This design was run with modified .lib files in place of the original ASAP7 PDK's. Gate delays, capacitances and power were changed (see the excerpt below), so these are not the results of the original ASAP7. The PDK's .lef, .gds and wire RC files are unchanged.

## src/rtl/tile_job_if.sv

```systemverilog
// Host register-write port and typed job-word stream between the host, the
// tile_job_packer and the solver manager.
interface tile_job_if #(
    parameter int LIMB_INDEX_BITS = 6
);
    logic                       host_write_en;
    logic [1:0]                 host_write_sel;
    logic [LIMB_INDEX_BITS-1:0] host_write_index;
    logic [31:0]                host_write_data;
    logic                       host_commit;
    logic                       host_busy;
    logic                       host_overrun;
    logic                       fifo_valid;
    logic [2:0]                 fifo_data_type;
    logic [31:0]                fifo_data;
    logic                       fifo_ready;
    logic [15:0]                jobs_sent;

    // master: the packer itself; slave: host plus stream consumer
    modport master (
        input  host_write_en, host_write_sel, host_write_index, host_write_data,
               host_commit, fifo_ready,
        output host_busy, host_overrun, fifo_valid, fifo_data_type, fifo_data,
               jobs_sent
    );
    modport slave (
        output host_write_en, host_write_sel, host_write_index, host_write_data,
               host_commit, fifo_ready,
        input  host_busy, host_overrun, fifo_valid, fifo_data_type, fifo_data,
               jobs_sent
    );
endinterface

```

## src/rtl/tile_job_packer.sv

```systemverilog
// Buffers one tile job written by the host and serialises it as typed words
// (addr, zoom, real limbs, imag limbs, start) for the solver manager.
module tile_job_packer #(
    parameter int NUM_LIMBS       = 4,
    parameter int LIMB_INDEX_BITS = 6,
    parameter int LIMB_SIZE_BITS  = 27,
    parameter int POST_START_GAP  = 2
) (
    input  logic       clock,
    input  logic       reset,
    tile_job_if.master bus
);
    localparam int CNT_W = (NUM_LIMBS > 1) ? $clog2(NUM_LIMBS) : 1;
    localparam int GAP_W = (POST_START_GAP > 1) ? $clog2(POST_START_GAP) : 1;
    localparam logic [31:0]      LIMB_MASK = 32'((64'd1 << LIMB_SIZE_BITS) - 64'd1);
    localparam logic [CNT_W-1:0] LAST_LIMB = CNT_W'(NUM_LIMBS - 1);
    localparam logic [GAP_W-1:0] LAST_GAP  = GAP_W'(POST_START_GAP - 1);

    typedef enum logic [2:0] {IDLE, ADDR, ZOOM, REAL, IMAG, START, GAP} state_t;

    state_t           state, state_n;
    logic [31:0]      output_addr, zoom_level;
    logic [31:0]      real_limbs [NUM_LIMBS];
    logic [31:0]      imag_limbs [NUM_LIMBS];
    logic [CNT_W-1:0] limb_cnt, limb_cnt_n, limb_nxt;
    logic [GAP_W-1:0] gap_cnt, gap_cnt_n;
    logic             valid_q, valid_n;
    logic [2:0]       type_q, type_n;
    logic [31:0]      data_q, data_n;
    logic [15:0]      jobs_q, jobs_n;
    logic             overrun_q;
    logic             idle, xfer;
    logic [31:0]      addr_eff;

    assign idle     = (state == IDLE);
    assign xfer     = valid_q & bus.fifo_ready;
    assign limb_nxt = limb_cnt + CNT_W'(1);

    // A write landing in the commit cycle must already be visible in the first word
    assign addr_eff = (bus.host_write_en && bus.host_write_sel == 2'd0)
                      ? bus.host_write_data : output_addr;

    always_comb begin
        state_n    = state;
        limb_cnt_n = limb_cnt;
        gap_cnt_n  = gap_cnt;
        valid_n    = valid_q;
        type_n     = type_q;
        data_n     = data_q;
        jobs_n     = jobs_q;
        unique case (state)
            IDLE: if (bus.host_commit) begin
                state_n = ADDR;
                valid_n = 1'b1;
                type_n  = 3'd0;
                data_n  = addr_eff;
            end
            ADDR: if (xfer) begin
                state_n = ZOOM;
                type_n  = 3'd1;
                data_n  = zoom_level;
            end
            ZOOM: if (xfer) begin
                state_n    = REAL;
                limb_cnt_n = '0;
                type_n     = 3'd2;
                data_n     = real_limbs[0];
            end
            REAL: if (xfer) begin
                if (limb_cnt == LAST_LIMB) begin
                    state_n    = IMAG;
                    limb_cnt_n = '0;
                    type_n     = 3'd3;
                    data_n     = imag_limbs[0];
                end else begin
                    limb_cnt_n = limb_nxt;
                    data_n     = real_limbs[limb_nxt];
                end
            end
            IMAG: if (xfer) begin
                if (limb_cnt == LAST_LIMB) begin
                    state_n = START;
                    type_n  = 3'd4;
                    data_n  = '0;
                end else begin
                    limb_cnt_n = limb_nxt;
                    data_n     = imag_limbs[limb_nxt];
                end
            end
            START: if (xfer) begin
                state_n   = GAP;
                valid_n   = 1'b0;
                gap_cnt_n = '0;
                jobs_n    = jobs_q + 16'd1;
            end
            // Consumer ready may still read stale-high here, so nothing is offered
            GAP: begin
                gap_cnt_n = gap_cnt + GAP_W'(1);
                if (gap_cnt == LAST_GAP) state_n = IDLE;
            end
            default: state_n = IDLE;
        endcase
    end

    always_ff @(posedge clock) begin
        if (reset) begin
            state       <= IDLE;
            limb_cnt    <= '0;
            gap_cnt     <= '0;
            valid_q     <= 1'b0;
            type_q      <= '0;
            data_q      <= '0;
            jobs_q      <= '0;
            overrun_q   <= 1'b0;
            output_addr <= '0;
            zoom_level  <= '0;
            for (int k = 0; k < NUM_LIMBS; k++) begin
                real_limbs[k] <= '0;
                imag_limbs[k] <= '0;
            end
        end else begin
            state     <= state_n;
            limb_cnt  <= limb_cnt_n;
            gap_cnt   <= gap_cnt_n;
            valid_q   <= valid_n;
            type_q    <= type_n;
            data_q    <= data_n;
            jobs_q    <= jobs_n;
            overrun_q <= !idle && (bus.host_write_en || bus.host_commit);
            if (idle && bus.host_write_en) begin
                unique case (bus.host_write_sel)
                    2'd0: output_addr <= bus.host_write_data;
                    2'd1: zoom_level  <= bus.host_write_data;
                    default: begin
                        // Out-of-range indices match no slot and fall away silently
                        for (int k = 0; k < NUM_LIMBS; k++) begin
                            if (bus.host_write_index == LIMB_INDEX_BITS'(k)) begin
                                if (bus.host_write_sel == 2'd2)
                                    real_limbs[k] <= bus.host_write_data & LIMB_MASK;
                                else
                                    imag_limbs[k] <= bus.host_write_data & LIMB_MASK;
                            end
                        end
                    end
                endcase
            end
        end
    end

    assign bus.fifo_valid     = valid_q;
    assign bus.fifo_data_type = type_q;
    assign bus.fifo_data      = data_q;
    assign bus.jobs_sent      = jobs_q;
    assign bus.host_busy      = !idle;
    assign bus.host_overrun   = overrun_q;
endmodule

```

## src/flat_wrapper.sv

```systemverilog
// flat-port wrapper written by rule: the top's interface ports become plain ports
module tile_job_packer_flat 
#(
    parameter int NUM_LIMBS       = 4,
    parameter int LIMB_INDEX_BITS = 6,
    parameter int LIMB_SIZE_BITS  = 27,
    parameter int POST_START_GAP  = 2
)
  (clock, reset, bus_host_write_en, bus_host_write_sel, bus_host_write_index, bus_host_write_data, bus_host_commit, bus_fifo_ready, bus_host_busy, bus_host_overrun, bus_fifo_valid, bus_fifo_data_type, bus_fifo_data, bus_jobs_sent);
  tile_job_if #(.LIMB_INDEX_BITS(LIMB_INDEX_BITS)) bus_i ();
  input  logic clock;
  input  logic reset;
  input wire logic [$bits(bus_i.host_write_en)-1:0] bus_host_write_en;
  input wire logic [$bits(bus_i.host_write_sel)-1:0] bus_host_write_sel;
  input wire logic [$bits(bus_i.host_write_index)-1:0] bus_host_write_index;
  input wire logic [$bits(bus_i.host_write_data)-1:0] bus_host_write_data;
  input wire logic [$bits(bus_i.host_commit)-1:0] bus_host_commit;
  input wire logic [$bits(bus_i.fifo_ready)-1:0] bus_fifo_ready;
  output wire logic [$bits(bus_i.host_busy)-1:0] bus_host_busy;
  output wire logic [$bits(bus_i.host_overrun)-1:0] bus_host_overrun;
  output wire logic [$bits(bus_i.fifo_valid)-1:0] bus_fifo_valid;
  output wire logic [$bits(bus_i.fifo_data_type)-1:0] bus_fifo_data_type;
  output wire logic [$bits(bus_i.fifo_data)-1:0] bus_fifo_data;
  output wire logic [$bits(bus_i.jobs_sent)-1:0] bus_jobs_sent;
  assign bus_i.host_write_en = bus_host_write_en;
  assign bus_i.host_write_sel = bus_host_write_sel;
  assign bus_i.host_write_index = bus_host_write_index;
  assign bus_i.host_write_data = bus_host_write_data;
  assign bus_i.host_commit = bus_host_commit;
  assign bus_i.fifo_ready = bus_fifo_ready;
  assign bus_host_busy = bus_i.host_busy;
  assign bus_host_overrun = bus_i.host_overrun;
  assign bus_fifo_valid = bus_i.fifo_valid;
  assign bus_fifo_data_type = bus_i.fifo_data_type;
  assign bus_fifo_data = bus_i.fifo_data;
  assign bus_jobs_sent = bus_i.jobs_sent;
  tile_job_packer #(.NUM_LIMBS(NUM_LIMBS), .LIMB_INDEX_BITS(LIMB_INDEX_BITS), .LIMB_SIZE_BITS(LIMB_SIZE_BITS), .POST_START_GAP(POST_START_GAP)) u_core (.clock(clock), .reset(reset), .bus(bus_i));
endmodule
```

## config.mk

```make
export PLATFORM = asap7
export DESIGN_NAME = tile_job_packer_flat
export DESIGN_NICKNAME = d
export VERILOG_FILES = /design/src/rtl/tile_job_if.sv /design/src/rtl/tile_job_packer.sv /design/src/flat_wrapper.sv
export SDC_FILE = /design/constraint.sdc
export NUM_CORES = 1
export LEC_CHECK = 0
export BUFFER_PORTS_ARGS = -buffer_cell BUFx4_ASAP7_75t_R
export CORE_UTILIZATION = 49
export CORNER = TC
export CTS_CLUSTER_DIAMETER = 15
export DETAILED_ROUTE_END_ITERATION = 16
export MAX_ROUTING_LAYER = M5
export PLACE_DENSITY_LB_ADDON = 0.05
export SYNTH_ARGS = -nofsm -noshare
export SYNTH_HDL_FRONTEND = slang
export SYNTH_SLANG_ARGS = --single-unit
export TC_NLDM_LIB_FILES = /design/modified/asap7sc7p5t_AO_RVT_TT_nldm_211120.lib /design/modified/asap7sc7p5t_INVBUF_RVT_TT_nldm_220122.lib /design/modified/asap7sc7p5t_OA_RVT_TT_nldm_211120.lib /design/modified/asap7sc7p5t_SIMPLE_RVT_TT_nldm_211120.lib /design/modified/asap7sc7p5t_SEQ_RVT_TT_nldm_220123.lib
```

## constraint.sdc

```tcl
# times in ps, capacitances in fF
create_clock -name clock -period 235 [get_ports clock]
set_input_delay 23.5 -clock clock [delete_from_list [all_inputs] [get_ports clock]]
set_output_delay 23.5 -clock clock [all_outputs]
set_load 5 [all_outputs]
```

## asap7_excerpts/config.mk

```make
# Some lines of asap7/config.mk
# The design's config.mk overrides what is set with ?=.
export DONT_USE_CELLS          = *x1p*_ASAP7* *xp*_ASAP7*
export DONT_USE_CELLS          += SDF* ICG*
export MIN_ROUTING_LAYER       ?= M2
export MIN_CLK_ROUTING_LAYER   ?= M4
export MAX_ROUTING_LAYER       ?= M7
```

## asap7_excerpts/tech.lef

```lef
# Some lines of asap7/lef/asap7_tech_1x_201209.lef
LAYER M1
  TYPE ROUTING ;
  DIRECTION VERTICAL ;
  PITCH 0.036 ;
  WIDTH 0.018 ;
END M1
LAYER M2
  TYPE ROUTING ;
  DIRECTION HORIZONTAL ;
  WIDTH 0.018 ;
  PITCH 0.045 0.036 ;
END M2
LAYER M3
  TYPE ROUTING ;
  DIRECTION VERTICAL ;
  PITCH 0.036 ;
  WIDTH 0.018 ;
END M3
LAYER M4
  TYPE ROUTING ;
  DIRECTION HORIZONTAL ;
  PITCH 0.048 ;
  WIDTH 0.024 ;
END M4
LAYER M5
  TYPE ROUTING ;
  DIRECTION VERTICAL ;
  PITCH 0.048 ;
  WIDTH 0.024 ;
END M5
LAYER M6
  TYPE ROUTING ;
  DIRECTION HORIZONTAL ;
  PITCH 0.064 ;
  WIDTH 0.032 ;
END M6
LAYER M7
  TYPE ROUTING ;
  DIRECTION VERTICAL ;
  PITCH 0.064 ;
  WIDTH 0.032 ;
  TYPE ROUTING ;
  DIRECTION VERTICAL ;
END M7
# Some lines of asap7/lef/asap7sc7p5t_28_R_1x_220121a.lef
SITE asap7sc7p5t
  CLASS CORE ;
  SIZE 0.054 BY 0.270 ;
END asap7sc7p5t
```

## asap7_excerpts/setRC.tcl

```tcl
# Some lines of asap7/setRC.tcl
# Resistance in kohm and capacitance in fF, per um of wire. Final timing uses extracted values instead.
set_layer_rc -layer M2 -resistance 4.62311E-02 -capacitance 1.84542E-01
set_layer_rc -layer M3 -resistance 3.63251E-02 -capacitance 1.53955E-01
set_layer_rc -layer M4 -resistance 2.03083E-02 -capacitance 1.89434E-01
set_layer_rc -layer M5 -resistance 1.93005E-02 -capacitance 1.71593E-01
set_layer_rc -layer M6 -resistance 1.18619E-02 -capacitance 1.76146E-01
set_layer_rc -layer M7 -resistance 1.25311E-02 -capacitance 1.47030E-01
set_wire_rc -signal -resistance 3.23151E-02 -capacitance 1.73323E-01
set_wire_rc -clock -resistance 5.13971E-02 -capacitance 1.44549E-01
```

## asap7_excerpts/modified/cells.lib

```liberty
/* modified .lib: these are not the original PDK's values */
/* An excerpt, not the whole library; the values are the modified ones that the flow read. It holds,
   for a selection of cell families, the type with the most instances after synthesis. It also
   covers part of the worst setup path after synthesis. Some of that path's arcs have their delay
   table, with only the index points near the path's slews and loads. Further tables are examples,
   with their first few index points only. All files have the units and conditions of the first.
   Everything else is left out. */
/* /design/modified/asap7sc7p5t_AO_RVT_TT_nldm_211120.lib (modified) */
library (asap7sc7p5t_AO_RVT_TT_nldm_211120) {
  delay_model : table_lookup;
  capacitive_load_unit (1,ff);
  leakage_power_unit : "1pW";
  time_unit : "1ps";
  voltage_unit : "1V";
  nom_voltage : 0.7;
  lu_table_template (delay_template_7x7_x1) {
    variable_1 : input_net_transition;
    variable_2 : total_output_net_capacitance;
  }
  cell (AO21x1_ASAP7_75t_R) {
    area : 0.08748;
    leakage_power () {
      value : 55.8132;
    }
    pin (Y) {
      direction : output;
      function : "(A1 * A2) + (B)";
      max_capacitance : 46.08;
      timing () {
        related_pin : "A2";
        timing_sense : positive_unate;
        timing_type : combinational;
        cell_rise (delay_template_7x7_x1) {
          index_1 ("10, 20");
          index_2 ("0.72, 1.44");
          values ( \
            "18.1459, 21.4076", \
            "21.0109, 24.2606" \
          );
        }
      }
    }
    pin (A1) {
      direction : input;
      capacitance : 0.628308;
    }
    pin (A2) {
      direction : input;
      capacitance : 0.644123;
    }
    pin (B) {
      direction : input;
      capacitance : 0.644933;
    }
  }
}
/* /design/modified/asap7sc7p5t_INVBUF_RVT_TT_nldm_220122.lib (modified) */
library (asap7sc7p5t_INVBUF_RVT_TT_nldm_211120) {
  lu_table_template (delay_template_7x7_x1) {
    variable_1 : input_net_transition;
    variable_2 : total_output_net_capacitance;
  }
  cell (BUFx2_ASAP7_75t_R) {
    area : 0.0729;
    leakage_power () {
      value : 103.684;
    }
    pin (Y) {
      direction : output;
      function : "A";
      max_capacitance : 92.16;
    }
    pin (A) {
      direction : input;
      capacitance : 0.657163;
    }
  }
  cell (BUFx3_ASAP7_75t_R) {
    area : 0.08748;
    pin (Y) {
      direction : output;
      function : "A";
      max_capacitance : 92.16;
      timing () {
        related_pin : "A";
        timing_sense : positive_unate;
        timing_type : combinational;
        cell_rise (delay_template_7x7_x1) {
          index_1 ("5, 10, 20, 40, 80");
          index_2 ("2.88, 5.76, 11.52");
          values ( \
            "14.1944, 17.5714, 23.8722", \
            "15.6025, 18.9774, 25.2853", \
            "18.2165, 21.5688, 27.809", \
            "22.4552, 25.8636, 32.1824", \
            "28.2065, 31.6465, 37.9702" \
          );
        }
      }
    }
    pin (A) {
      direction : input;
      capacitance : 0.774396;
    }
  }
  cell (INVx1_ASAP7_75t_R) {
    area : 0.04374;
    leakage_power () {
      value : 33.7648;
    }
    pin (Y) {
      direction : output;
      function : "!A";
      max_capacitance : 46.08;
      timing () {
        related_pin : "A";
        timing_sense : negative_unate;
        timing_type : combinational;
        cell_rise (delay_template_7x7_x1) {
          index_1 ("5, 10");
          index_2 ("0.72, 1.44");
          values ( \
            "3.93708, 5.60951", \
            "4.95864, 6.62106" \
          );
        }
      }
    }
    pin (A) {
      direction : input;
      capacitance : 0.626127;
    }
  }
}
/* /design/modified/asap7sc7p5t_OA_RVT_TT_nldm_211120.lib (modified) */
library (asap7sc7p5t_OA_RVT_TT_nldm_211120) {
  lu_table_template (delay_template_7x7_x1) {
    variable_1 : input_net_transition;
    variable_2 : total_output_net_capacitance;
  }
  power_lut_template (power_template_7x7_x1) {
    variable_1 : input_transition_time;
    variable_2 : total_output_net_capacitance;
  }
  cell (OA21x2_ASAP7_75t_R) {
    area : 0.10206;
    leakage_power () {
      value : 151.149;
    }
    pin (Y) {
      direction : output;
      function : "(A1 * B) + (A2 * B)";
      max_capacitance : 92.16;
      timing () {
        related_pin : "A1";
        timing_sense : positive_unate;
        timing_type : combinational;
        cell_rise (delay_template_7x7_x1) {
          index_1 ("5, 10");
          index_2 ("1.44, 2.88, 5.76");
          values ( \
            "11.5692, 13.592, 17.1029", \
            "12.4034, 14.4248, 17.9313" \
          );
        }
      }
      internal_power () {
        related_pin : "B";
        when : "(!A1 * A2)";
        rise_power (power_template_7x7_x1) {
          index_1 ("5, 10, 20");
          index_2 ("1.44, 2.88, 5.76");
          values ( \
            "0.228271, 0.239302, 0.250494", \
            "0.223404, 0.234103, 0.245581", \
            "0.217905, 0.222857, 0.235324" \
          );
        }
      }
    }
    pin (A1) {
      direction : input;
      capacitance : 0.654527;
    }
    pin (A2) {
      direction : input;
      capacitance : 0.690171;
    }
    pin (B) {
      direction : input;
      capacitance : 0.675732;
    }
  }
}
/* /design/modified/asap7sc7p5t_SIMPLE_RVT_TT_nldm_211120.lib (modified) */
library (asap7sc7p5t_SIMPLE_RVT_TT_nldm_211120) {
  lu_table_template (delay_template_7x7_x1) {
    variable_1 : input_net_transition;
    variable_2 : total_output_net_capacitance;
  }
  power_lut_template (power_template_7x7_x1) {
    variable_1 : input_transition_time;
    variable_2 : total_output_net_capacitance;
  }
  cell (AND2x2_ASAP7_75t_R) {
    area : 0.08748;
    leakage_power () {
      value : 61.4123;
    }
    pin (Y) {
      direction : output;
      function : "(A * B)";
      max_capacitance : 92.16;
    }
    pin (A) {
      direction : input;
      capacitance : 0.410827;
    }
    pin (B) {
      direction : input;
      capacitance : 0.447374;
    }
  }
  cell (AND4x1_ASAP7_75t_R) {
    area : 0.10206;
    pin (Y) {
      direction : output;
      function : "(A * B * C * D)";
      max_capacitance : 46.08;
      timing () {
        related_pin : "C";
        timing_sense : positive_unate;
        timing_type : combinational;
        cell_rise (delay_template_7x7_x1) {
          index_1 ("10, 20, 40, 80");
          index_2 ("0.72, 1.44");
          values ( \
            "18.3909, 20.9218", \
            "19.5035, 22.0329", \
            "21.5421, 24.0953", \
            "24.6546, 27.2774" \
          );
        }
      }
      timing () {
        related_pin : "D";
        timing_sense : positive_unate;
        timing_type : combinational;
        cell_rise (delay_template_7x7_x1) {
          index_1 ("10, 20, 40, 80");
          index_2 ("1.44, 2.88, 5.76");
          values ( \
            "21.1407, 25.3991, 32.8933", \
            "22.0872, 26.3428, 33.8323", \
            "23.7072, 27.9777, 35.4841", \
            "26.1409, 30.5098, 38.1377" \
          );
        }
      }
    }
    pin (A) {
      direction : input;
      capacitance : 0.505427;
    }
    pin (B) {
      direction : input;
      capacitance : 0.469643;
    }
    pin (C) {
      direction : input;
      capacitance : 0.466908;
    }
    pin (D) {
      direction : input;
      capacitance : 0.482612;
    }
  }
  cell (NAND2x1_ASAP7_75t_R) {
    area : 0.08748;
    leakage_power () {
      value : 42.8807;
    }
    pin (Y) {
      direction : output;
      function : "(!A) + (!B)";
      max_capacitance : 46.08;
      timing () {
        related_pin : "A";
        timing_sense : negative_unate;
        timing_type : combinational;
        cell_rise (delay_template_7x7_x1) {
          index_1 ("5, 10");
          index_2 ("0.72, 1.44");
          values ( \
            "7.36774, 9.47232", \
            "8.58567, 10.7593" \
          );
        }
      }
      internal_power () {
        related_pin : "B";
        rise_power (power_template_7x7_x1) {
          index_1 ("5, 10");
          index_2 ("0.72, 1.44, 2.88");
          values ( \
            "0.174506, 0.181447, 0.18707", \
            "0.16764, 0.173079, 0.17937" \
          );
        }
      }
    }
    pin (A) {
      direction : input;
      capacitance : 0.831754;
    }
    pin (B) {
      direction : input;
      capacitance : 0.831878;
    }
  }
  cell (NOR2x1_ASAP7_75t_R) {
    area : 0.08748;
    leakage_power () {
      value : 40.2108;
    }
    pin (Y) {
      direction : output;
      function : "(!A * !B)";
      max_capacitance : 46.08;
      timing () {
        related_pin : "A";
        timing_sense : negative_unate;
        timing_type : combinational;
        cell_rise (delay_template_7x7_x1) {
          index_1 ("5, 10, 20");
          index_2 ("0.72, 1.44, 2.88");
          values ( \
            "6.7422, 8.78036, 12.7955", \
            "7.83449, 9.88874, 13.9248", \
            "9.56874, 11.8546, 15.9123" \
          );
        }
      }
    }
    pin (A) {
      direction : input;
      capacitance : 1.15156;
    }
    pin (B) {
      direction : input;
      capacitance : 1.16976;
    }
  }
  cell (OR3x1_ASAP7_75t_R) {
    area : 0.08748;
    leakage_power () {
      value : 64.2112;
    }
    pin (Y) {
      direction : output;
      function : "(A) + (B) + (C)";
      max_capacitance : 46.08;
      timing () {
        related_pin : "A";
        timing_sense : positive_unate;
        timing_type : combinational;
        cell_rise (delay_template_7x7_x1) {
          index_1 ("5, 10, 20");
          index_2 ("0.72, 1.44, 2.88");
          values ( \
            "9.57938, 11.7828, 15.9701", \
            "10.7859, 12.9851, 17.1791", \
            "12.8559, 15.0605, 19.259" \
          );
        }
      }
    }
    pin (A) {
      direction : input;
      capacitance : 0.514613;
    }
    pin (B) {
      direction : input;
      capacitance : 0.481164;
    }
    pin (C) {
      direction : input;
      capacitance : 0.481413;
    }
  }
  cell (XNOR2x2_ASAP7_75t_R) {
    area : 0.16038;
    leakage_power () {
      value : 137.191;
    }
    pin (Y) {
      direction : output;
      function : "(A * B) + (!A * !B)";
      max_capacitance : 92.16;
      timing () {
        related_pin : "A";
        timing_sense : positive_unate;
        timing_type : combinational;
        when : "B";
        cell_rise (delay_template_7x7_x1) {
          index_1 ("5, 10, 20");
          index_2 ("1.44, 2.88, 5.76");
          values ( \
            "21.8972, 25.5927, 31.939", \
            "23.0518, 26.7467, 33.0943", \
            "25.2998, 28.9825, 35.3065" \
          );
        }
      }
    }
    pin (A) {
      direction : input;
      capacitance : 0.933749;
    }
    pin (B) {
      direction : input;
      capacitance : 0.902734;
    }
  }
}
/* /design/modified/asap7sc7p5t_SEQ_RVT_TT_nldm_220123.lib (modified) */
library (asap7sc7p5t_SEQ_RVT_TT_nldm_220123) {
  lu_table_template (delay_template_7x7) {
    variable_1 : input_net_transition;
    variable_2 : total_output_net_capacitance;
  }
  power_lut_template (passive_power_template_7x1) {
    variable_1 : input_transition_time;
  }
  cell (DFFHQNx1_ASAP7_75t_R) {
    area : 0.2916;
    leakage_power () {
      value : 186.087;
    }
    pin (QN) {
      direction : output;
      function : "IQN";
      max_capacitance : 46.08;
      timing () {
        related_pin : "CLK";
        timing_sense : non_unate;
        timing_type : rising_edge;
        cell_rise (delay_template_7x7) {
          index_1 ("5, 10");
          index_2 ("0.72, 1.44, 2.88");
          values ( \
            "41.7282, 46.0651, 53.1285", \
            "43.2641, 47.6058, 54.6707" \
          );
        }
      }
    }
    pin (CLK) {
      direction : input;
      capacitance : 0.488978;
      internal_power () {
        when : "(!D * !QN)";
        fall_power (passive_power_template_7x1) {
          index_1 ("5, 10, 20");
          values ( \
            "0.556622, 0.553293, 0.547571" \
          );
        }
      }
    }
    pin (D) {
      direction : input;
      capacitance : 0.575587;
    }
    ff (IQN,IQNN) {
      clocked_on : "CLK";
      next_state : "!D";
    }
  }
}
```

# results with the modified .lib
* Word level (Yosys, flattened, before mapping)
Memories as Yosys holds them, arrays and structs flattened. Index checks and enable logic that the tools add are counted. W data, S select, Z words.
Storage, ports and cells: flip-flop bits (word level) 123, input bits 45, RAM bits 216, memories kept 2, output and inout bits 54, logic and storage cells 154
Cells by class: bitwise operators 9, equal/unequal tests 22, reduce and logical (&&, ||, !) cells 22, multiplexer cells 86, $add $sub $neg 3
Memory list:
- u_core.imag_limbs | words 4, width 27, rd ports 2, clocked after Yosys merged registers in 0, write ports 4, line tile_job_packer.sv:24 | logic [31:0] imag_limbs [NUM_LIMBS];
- u_core.real_limbs | words 4, width 27, rd ports 2, clocked after Yosys merged registers in 0, write ports 4, line tile_job_packer.sv:23 | logic [31:0] real_limbs [NUM_LIMBS];
Operators with widths (number):
- $mux W32 | 8
- $mux W27 | 8
- $pmux W32 S5 | 1
- $mux W1 | 46
- $mux W3 | 13
- $pmux W3 S7 | 1
- $add A16 B1 Y16 const B | 1
- $ne A2 B1 Y1 const B | 8
- $pmux W3 S5 | 1
- $eq A6 B2 Y1 const B | 2
- $mux W2 | 5
- $eq A3 B3 Y1 const B | 3
- $reduce_and A9 Y1 | 1
- $or A1 B1 Y1 | 8
- $reduce_and A2 Y1 | 4
- $reduce_and A8 Y1 | 1
- $eq A3 B2 Y1 const B | 2
- $eq A6 B1 Y1 const B | 1
- $logic_not A6 Y1 | 1
- $pmux W2 S3 | 1
- $reduce_and A6 Y1 | 1
- $reduce_and A5 Y1 | 1
- $reduce_bool A5 Y1 | 1
- $eq A2 B2 Y1 const B | 2
- 16 further kinds | 21

* Depth between registers and ports, before layout
depth in word-level cells 8, mapped depth 9, depth with buffers taken out 6

* Worst setup path before layout
Ideal clock, no wire load.
path type register to register, start point register u_core.state[0], end point memory u_core.imag_limbs[2][10] (netlist name), setup slack -9.1 ps, buffers on the path 4, arrival 226.3 ps, data required time 217.2 ps, clock period less this slack 244.1 ps, stages on the path, launching flop included 9, setup time 17.8 ps, path through DFFHQNx1 > BUFx3 > AND3x1 > AND4x1 > AND4x1 > BUFx3 > BUFx3 > BUFx3 > AO21x1
RTL lines:
- start, declared | line tile_job_packer.sv:21 | state_t state, state_n;
- start signal, assigned | line tile_job_packer.sv:122 | state <= state_n;
- end, declared | line tile_job_packer.sv:24

* Final worst setup path
start point register u_core.state[0], end point register u_core.data_q[14], in the netlist u_core.bus.fifo_data[14]
Between the ends: cells in the longest elaborated chain, start to end 3, elaborated cells between the ends (all ways) 13, those cells by class eq/ne (9); mux (1); reduce/logical (3)
RTL lines:
- $eq A3 B1 Y1, or another cell as far along | line tile_job_packer.sv:51 | unique case (state)
- $reduce_bool A5 Y1 (no source line), or another cell as far along
- $reduce_and A6 Y1 (no source line)
- end signal, assigned | line tile_job_packer.sv:127 | data_q <= data_n;
- end, declared | line tile_job_packer.sv:29 | logic [31:0] data_q, data_n;
Parallel ways exist; a longest one is shown, timed or not. A chain may end at the register's enable or synchronous reset.

* Cells and area after synthesis, for the excerpt's cell types
Cells by type:
- DFFHQNx1 | number 339, total area 98.852 um2
- INVx1 | number 175, total area 7.654 um2
- NAND2x1 | number 165, total area 14.434 um2
- OA21x2 | number 161, total area 16.432 um2
- BUFx2 | number 153, total area 11.154 um2
- AO21x1 | number 119, total area 10.410 um2
- OR3x1 | number 102, total area 8.923 um2
- AND2x2 | number 39, total area 3.412 um2
- NOR2x1 | number 37, total area 3.237 um2
- BUFx3 | number 27, total area 2.362 um2
- XNOR2x2 | number 9, total area 1.443 um2
- AND4x1 | number 5, total area 0.510 um2
- types not in the excerpt (17) | number 452, total area 53.552 um2
- total | number 1783, total area 232.376 um2

* Worst setup path after synthesis, arc by arc
Ideal clock, no wire load.
Start of the path: path type register to register, clock arrival at the launching flip-flop 0.0 ps
Arcs:
- DFFHQNx1 | arc CLK->QN, edge in and out rise->rise, input transition 0.0 ps, fanout 2, load 2.49 fF, cell delay 49.7 ps
- BUFx3 | arc A->Y, edge in and out rise->rise, input transition 30.1 ps, fanout 10, load 6.21 fF, cell delay 24.2 ps
- AND3x1 | arc B->Y, edge in and out rise->rise, input transition 18.1 ps, fanout 5, load 3.62 fF, cell delay 23.9 ps
- AND4x1 | arc D->Y, edge in and out rise->rise, input transition 22.7 ps, fanout 5, load 3.39 fF, cell delay 27.9 ps
- AND4x1 | arc C->Y, edge in and out rise->rise, input transition 22.7 ps, fanout 1, load 0.77 fF, cell delay 20.0 ps
- BUFx3 | arc A->Y, edge in and out rise->rise, input transition 9.3 ps, fanout 9, load 4.91 fF, cell delay 17.8 ps
- BUFx3 | arc A->Y, edge in and out rise->rise, input transition 14.9 ps, fanout 10, load 6.53 fF, cell delay 21.1 ps
- BUFx3 | arc A->Y, edge in and out rise->rise, input transition 18.6 ps, fanout 10, load 6.44 fF, cell delay 21.9 ps
- AO21x1 | arc A2->Y, edge in and out rise->rise, input transition 18.4 ps, fanout 1, load 0.58 fF, cell delay 19.9 ps
At the end point: arrival 226.3 ps, data required time 217.2 ps, setup slack -9.1 ps

# results with the modified .lib
==> flow_summary_export.csv <==
group,metric,value,unit
outcome,status,"finished with violations",
outcome,failed_checks,"setup timing",
routing,ant_nets,0,
critical_path,cp_slowest_cell,"DFFHQNx1",
final_layout,final_cell_mix,"337 x DFFHQNx1, 177 x INVx1, 164 x NAND2x1, 161 x OA21x2, 144 x OAI21x1",
synth,synth_seq_area_share,42.5,%
final_layout,syn_to_final_growth,12.7,%
grt,grt_pass1_vias,14400,
synth,yosys.area_share.simple,16.6,%
floorplan,core-area,469,µm²
clock_tree,clkTransAtPathRegs,17,ps
placement,io_buffers,98,
timing,min_period,248,ps
placement,pre_cts_ws,2.20,ps
clock_tree,clock_latency,73,ps
floorplan,start_util,49.6,%
synth,synthAdderAreaFrac,0,%
final_layout,drive_gt1_share,35.4,%
grt,gr-usage-all-layers,14.6,%
final_layout,antenna_cells,0,
final_layout,seq_area,98.9,µm²
timing,final.setup.tns,-200,ps
floorplan,die_w,23.8,µm
timing,fin_skew,7.41,ps
timing,setup_violations,30,
grt,overflow,0,
critical_path,critical_path.cell_chain,"BUFx6f, BUFx6f, NAND2x2, BUFx6f, XNOR2x2, BUFx10, OA211x2, OR5x1, AND3x1",
timing,worst_slew_pin_slew,306,ps
synth,yosys_warnings,1,
critical_path,critical_path_arrival,313,ps
timing,fmax,4040,MHz
synth,synthesis.area,232,µm²
routing,via_count,16600,
clock_tree,cts_max_level,1,
critical_path,worstPathMaxFanout,27,
timing,final_max_slew_viol_count,0,
floorplan,rows,80,
synth,synth_comb_area_leader,"compound AO/OA/AOI/OAI gates",
final_layout,layout_commonest_cell,"DFFHQNx1",
grt,grt_pass1_wl,8160,µm
timing,rsz0062_at_grt,"true",
final_layout,fillCellCount,2484,
pwr,ir_drop,11.4,mV
synth,synth_cell_types,29,
synth,ys_seq_elements,339,
clock_tree,cts_num_sinks,339,
critical_path,worstSetupEndpointType,"flop",
synth,synth-compound-area-share,31.0,%
critical_path,cp-start-kind,"flop",
timing,fin_ws,-12.6,ps
clock_tree,tritoncts,"built",
synth,syn_nets,1828,
timing,slew_headroom,4.24,%
pwr,p_per_area,13900,nW/µm²
timing,holdWs,2.96,ps
pwr,p_leak,204,nW
final_layout,utilization,55.8,%
synth,avgSynthCellArea,0.130,µm²
routing,vias_per_cell,7.99,
synth,synth_xor_area_share,0.621,%
critical_path,cpMostUsedCell,"BUFx6f",
clock_tree,cts-root-buf,"BUFx8",
run,drv_cap,0,
placement,gp_congestion,0.597,
synth,syn_inst,1783,
placement,place_hpwl,3360,µm
critical_path,crit_type,"reg -> reg",
final_layout,num-nets-final,1955,
floorplan,die_y,23.8,µm
grt,grt_max_degree,121,
timing,hold_viol_final,0,
pwr,p_total,3.65,mW
routing,drc,0,
clock_tree,cts_buffers,18,
timing,period_share,105,%
critical_path,critPathMaxStageDelay,49,ps
critical_path,required,300,ps
routing,first_pass_iters,4,
min_path,hp-class,"in -> reg",
floorplan,ios,99,
routing,avgRoutedWirePerCell,2.66,µm
routing,drt-initial-drc-count,366,
floorplan,die-area,565,µm²
final_layout,multi_input_area,112,µm²
routing,routed_wl,5550,µm
clock_tree,cts_buffer_depth,3,
-- stage by stage --
stage / cell area [µm²] / std cells
after floorplan: 233 / 1783
after detailed placement: 245 / 1946
after global placement: 245 / 1946
after CTS: 258 / 2061
final: 262 / 2082
after global routing: 262 / 2082
-- power breakdown --
group / switching (mW) / internal (mW) / total, mW
registers: 0.0347 / 1.73 / 1.77
logic: 0.285 / 0.270 / 0.556
clock network: 0.642 / 0.685 / 1.33
-- per-layer routing --
layer | track usage [%] | up-vias | part of all wire, % | wire [µm]
M1 | - | 6383 | - | -
M2 | 29.3 | 9339 | 43 | 2390
M3 | 22.1 | 829 | 47 | 2610
M4 | 1.99 | 81 | 8.1 | 452
M5 | 1.28 | 0 | 1.6 | 89
M6 | - | 0 | 0 | 0
M7 | - | - | 0 | 0
-- worst max-delay path: cells and delay by family (launching register included) --
kind	cells	cell delay, ps
buf+inv	4	72
simple gates	3	51
flops	1	49
xor+xnor	1	34
compound gates	1	23
-- kinds of logic after synthesis --
group	Yosys count
compound gates	651
simple gates	427
buf+inv	357
flops	339
xor+xnor	9
-- flip-flops by register name (all words and copies together), names as in the netlist --
name,cells
u_core.imag_limbs,108
u_core.real_limbs,108
u_core.limb_cnt,2
u_core.bus.jobs_sent,16
u_core.state,3
u_core.zoom_level,32
u_core.gap_cnt,1
u_core.bus.fifo_valid,1
u_core.bus.fifo_data,32
u_core.output_addr,32
u_core.bus.host_overrun,1
u_core.bus.fifo_data_type,3
-- Yosys cell counts --
master,count,area (µm²)
OA211x2,134,15.6
AO221x1,27,3.94
NOR3x1,1,0.160
AO32x1,1,0.117
XNOR2x2,9,1.44
OR3x1,102,8.92
INVx2,1,0.0583
OA21x2,161,16.4
AOI22x1,4,0.583
INVx1,175,7.65
DFFHQNx1,339,98.9
OAI21x1,144,16.8
BUFx6f,1,0.146
NAND2x1,165,14.4
OAI22x1,33,4.81
NAND2x2,1,0.146
AND2x2,39,3.41
OR4x1,12,1.22
AND5x2,1,0.292
OR2x2,6,0.525
AND3x1,33,2.89
OR5x1,25,2.92
BUFx2,153,11.2
AOI211x1,1,0.175
AOI21x1,27,3.15
AND4x1,5,0.510
AO21x1,119,10.4
BUFx3,27,2.36
NOR2x1,37,3.24
-- what timing repair did --
| item | in CTS | in global routing |
|---|---|---|
| gates resized for setup | 6 | 31 |
| setup endpoints to repair | 5 | 79 |
| endpoints found under the hold margin | 290 | 5 |
| setup buffers | 1 | 9 |
| pin swaps | 5 | 20 |
| hold buffers | 81 | 3 |
| cloned | 1 | 9 |
-- worst paths after layout --
path | slack, ps | depth (start not counted) | start | to
worst min register to register | 50 | 2 | u_core.real_limbs[3][16] | u_core.real_limbs[3][16]
worst min-delay path | 3 | 4 | reset | u_core.real_limbs[3][11]
worst max register to register | -13 | 9 | u_core.state[0] | u_core.bus.fifo_data[14]
worst max-delay path | -13 | 9 | u_core.state[0] | u_core.bus.fifo_data[14]
-- layout make-up --
| cell class | count | share of cell area [%] |
|---|---|---|
| Timing Repair Buffer | 288 | 11.7 |
| Sequential cell | 339 | 37.8 |
| Clock inverter | 7 | 0.306 |
| Inverter | 176 | 2.95 |
| Tap cell | 160 | 1.78 |
| Multi-Input combinational cell | 1087 | 42.9 |
| Clock buffer | 25 | 2.53 |
(Power assumes the default switching activity.)
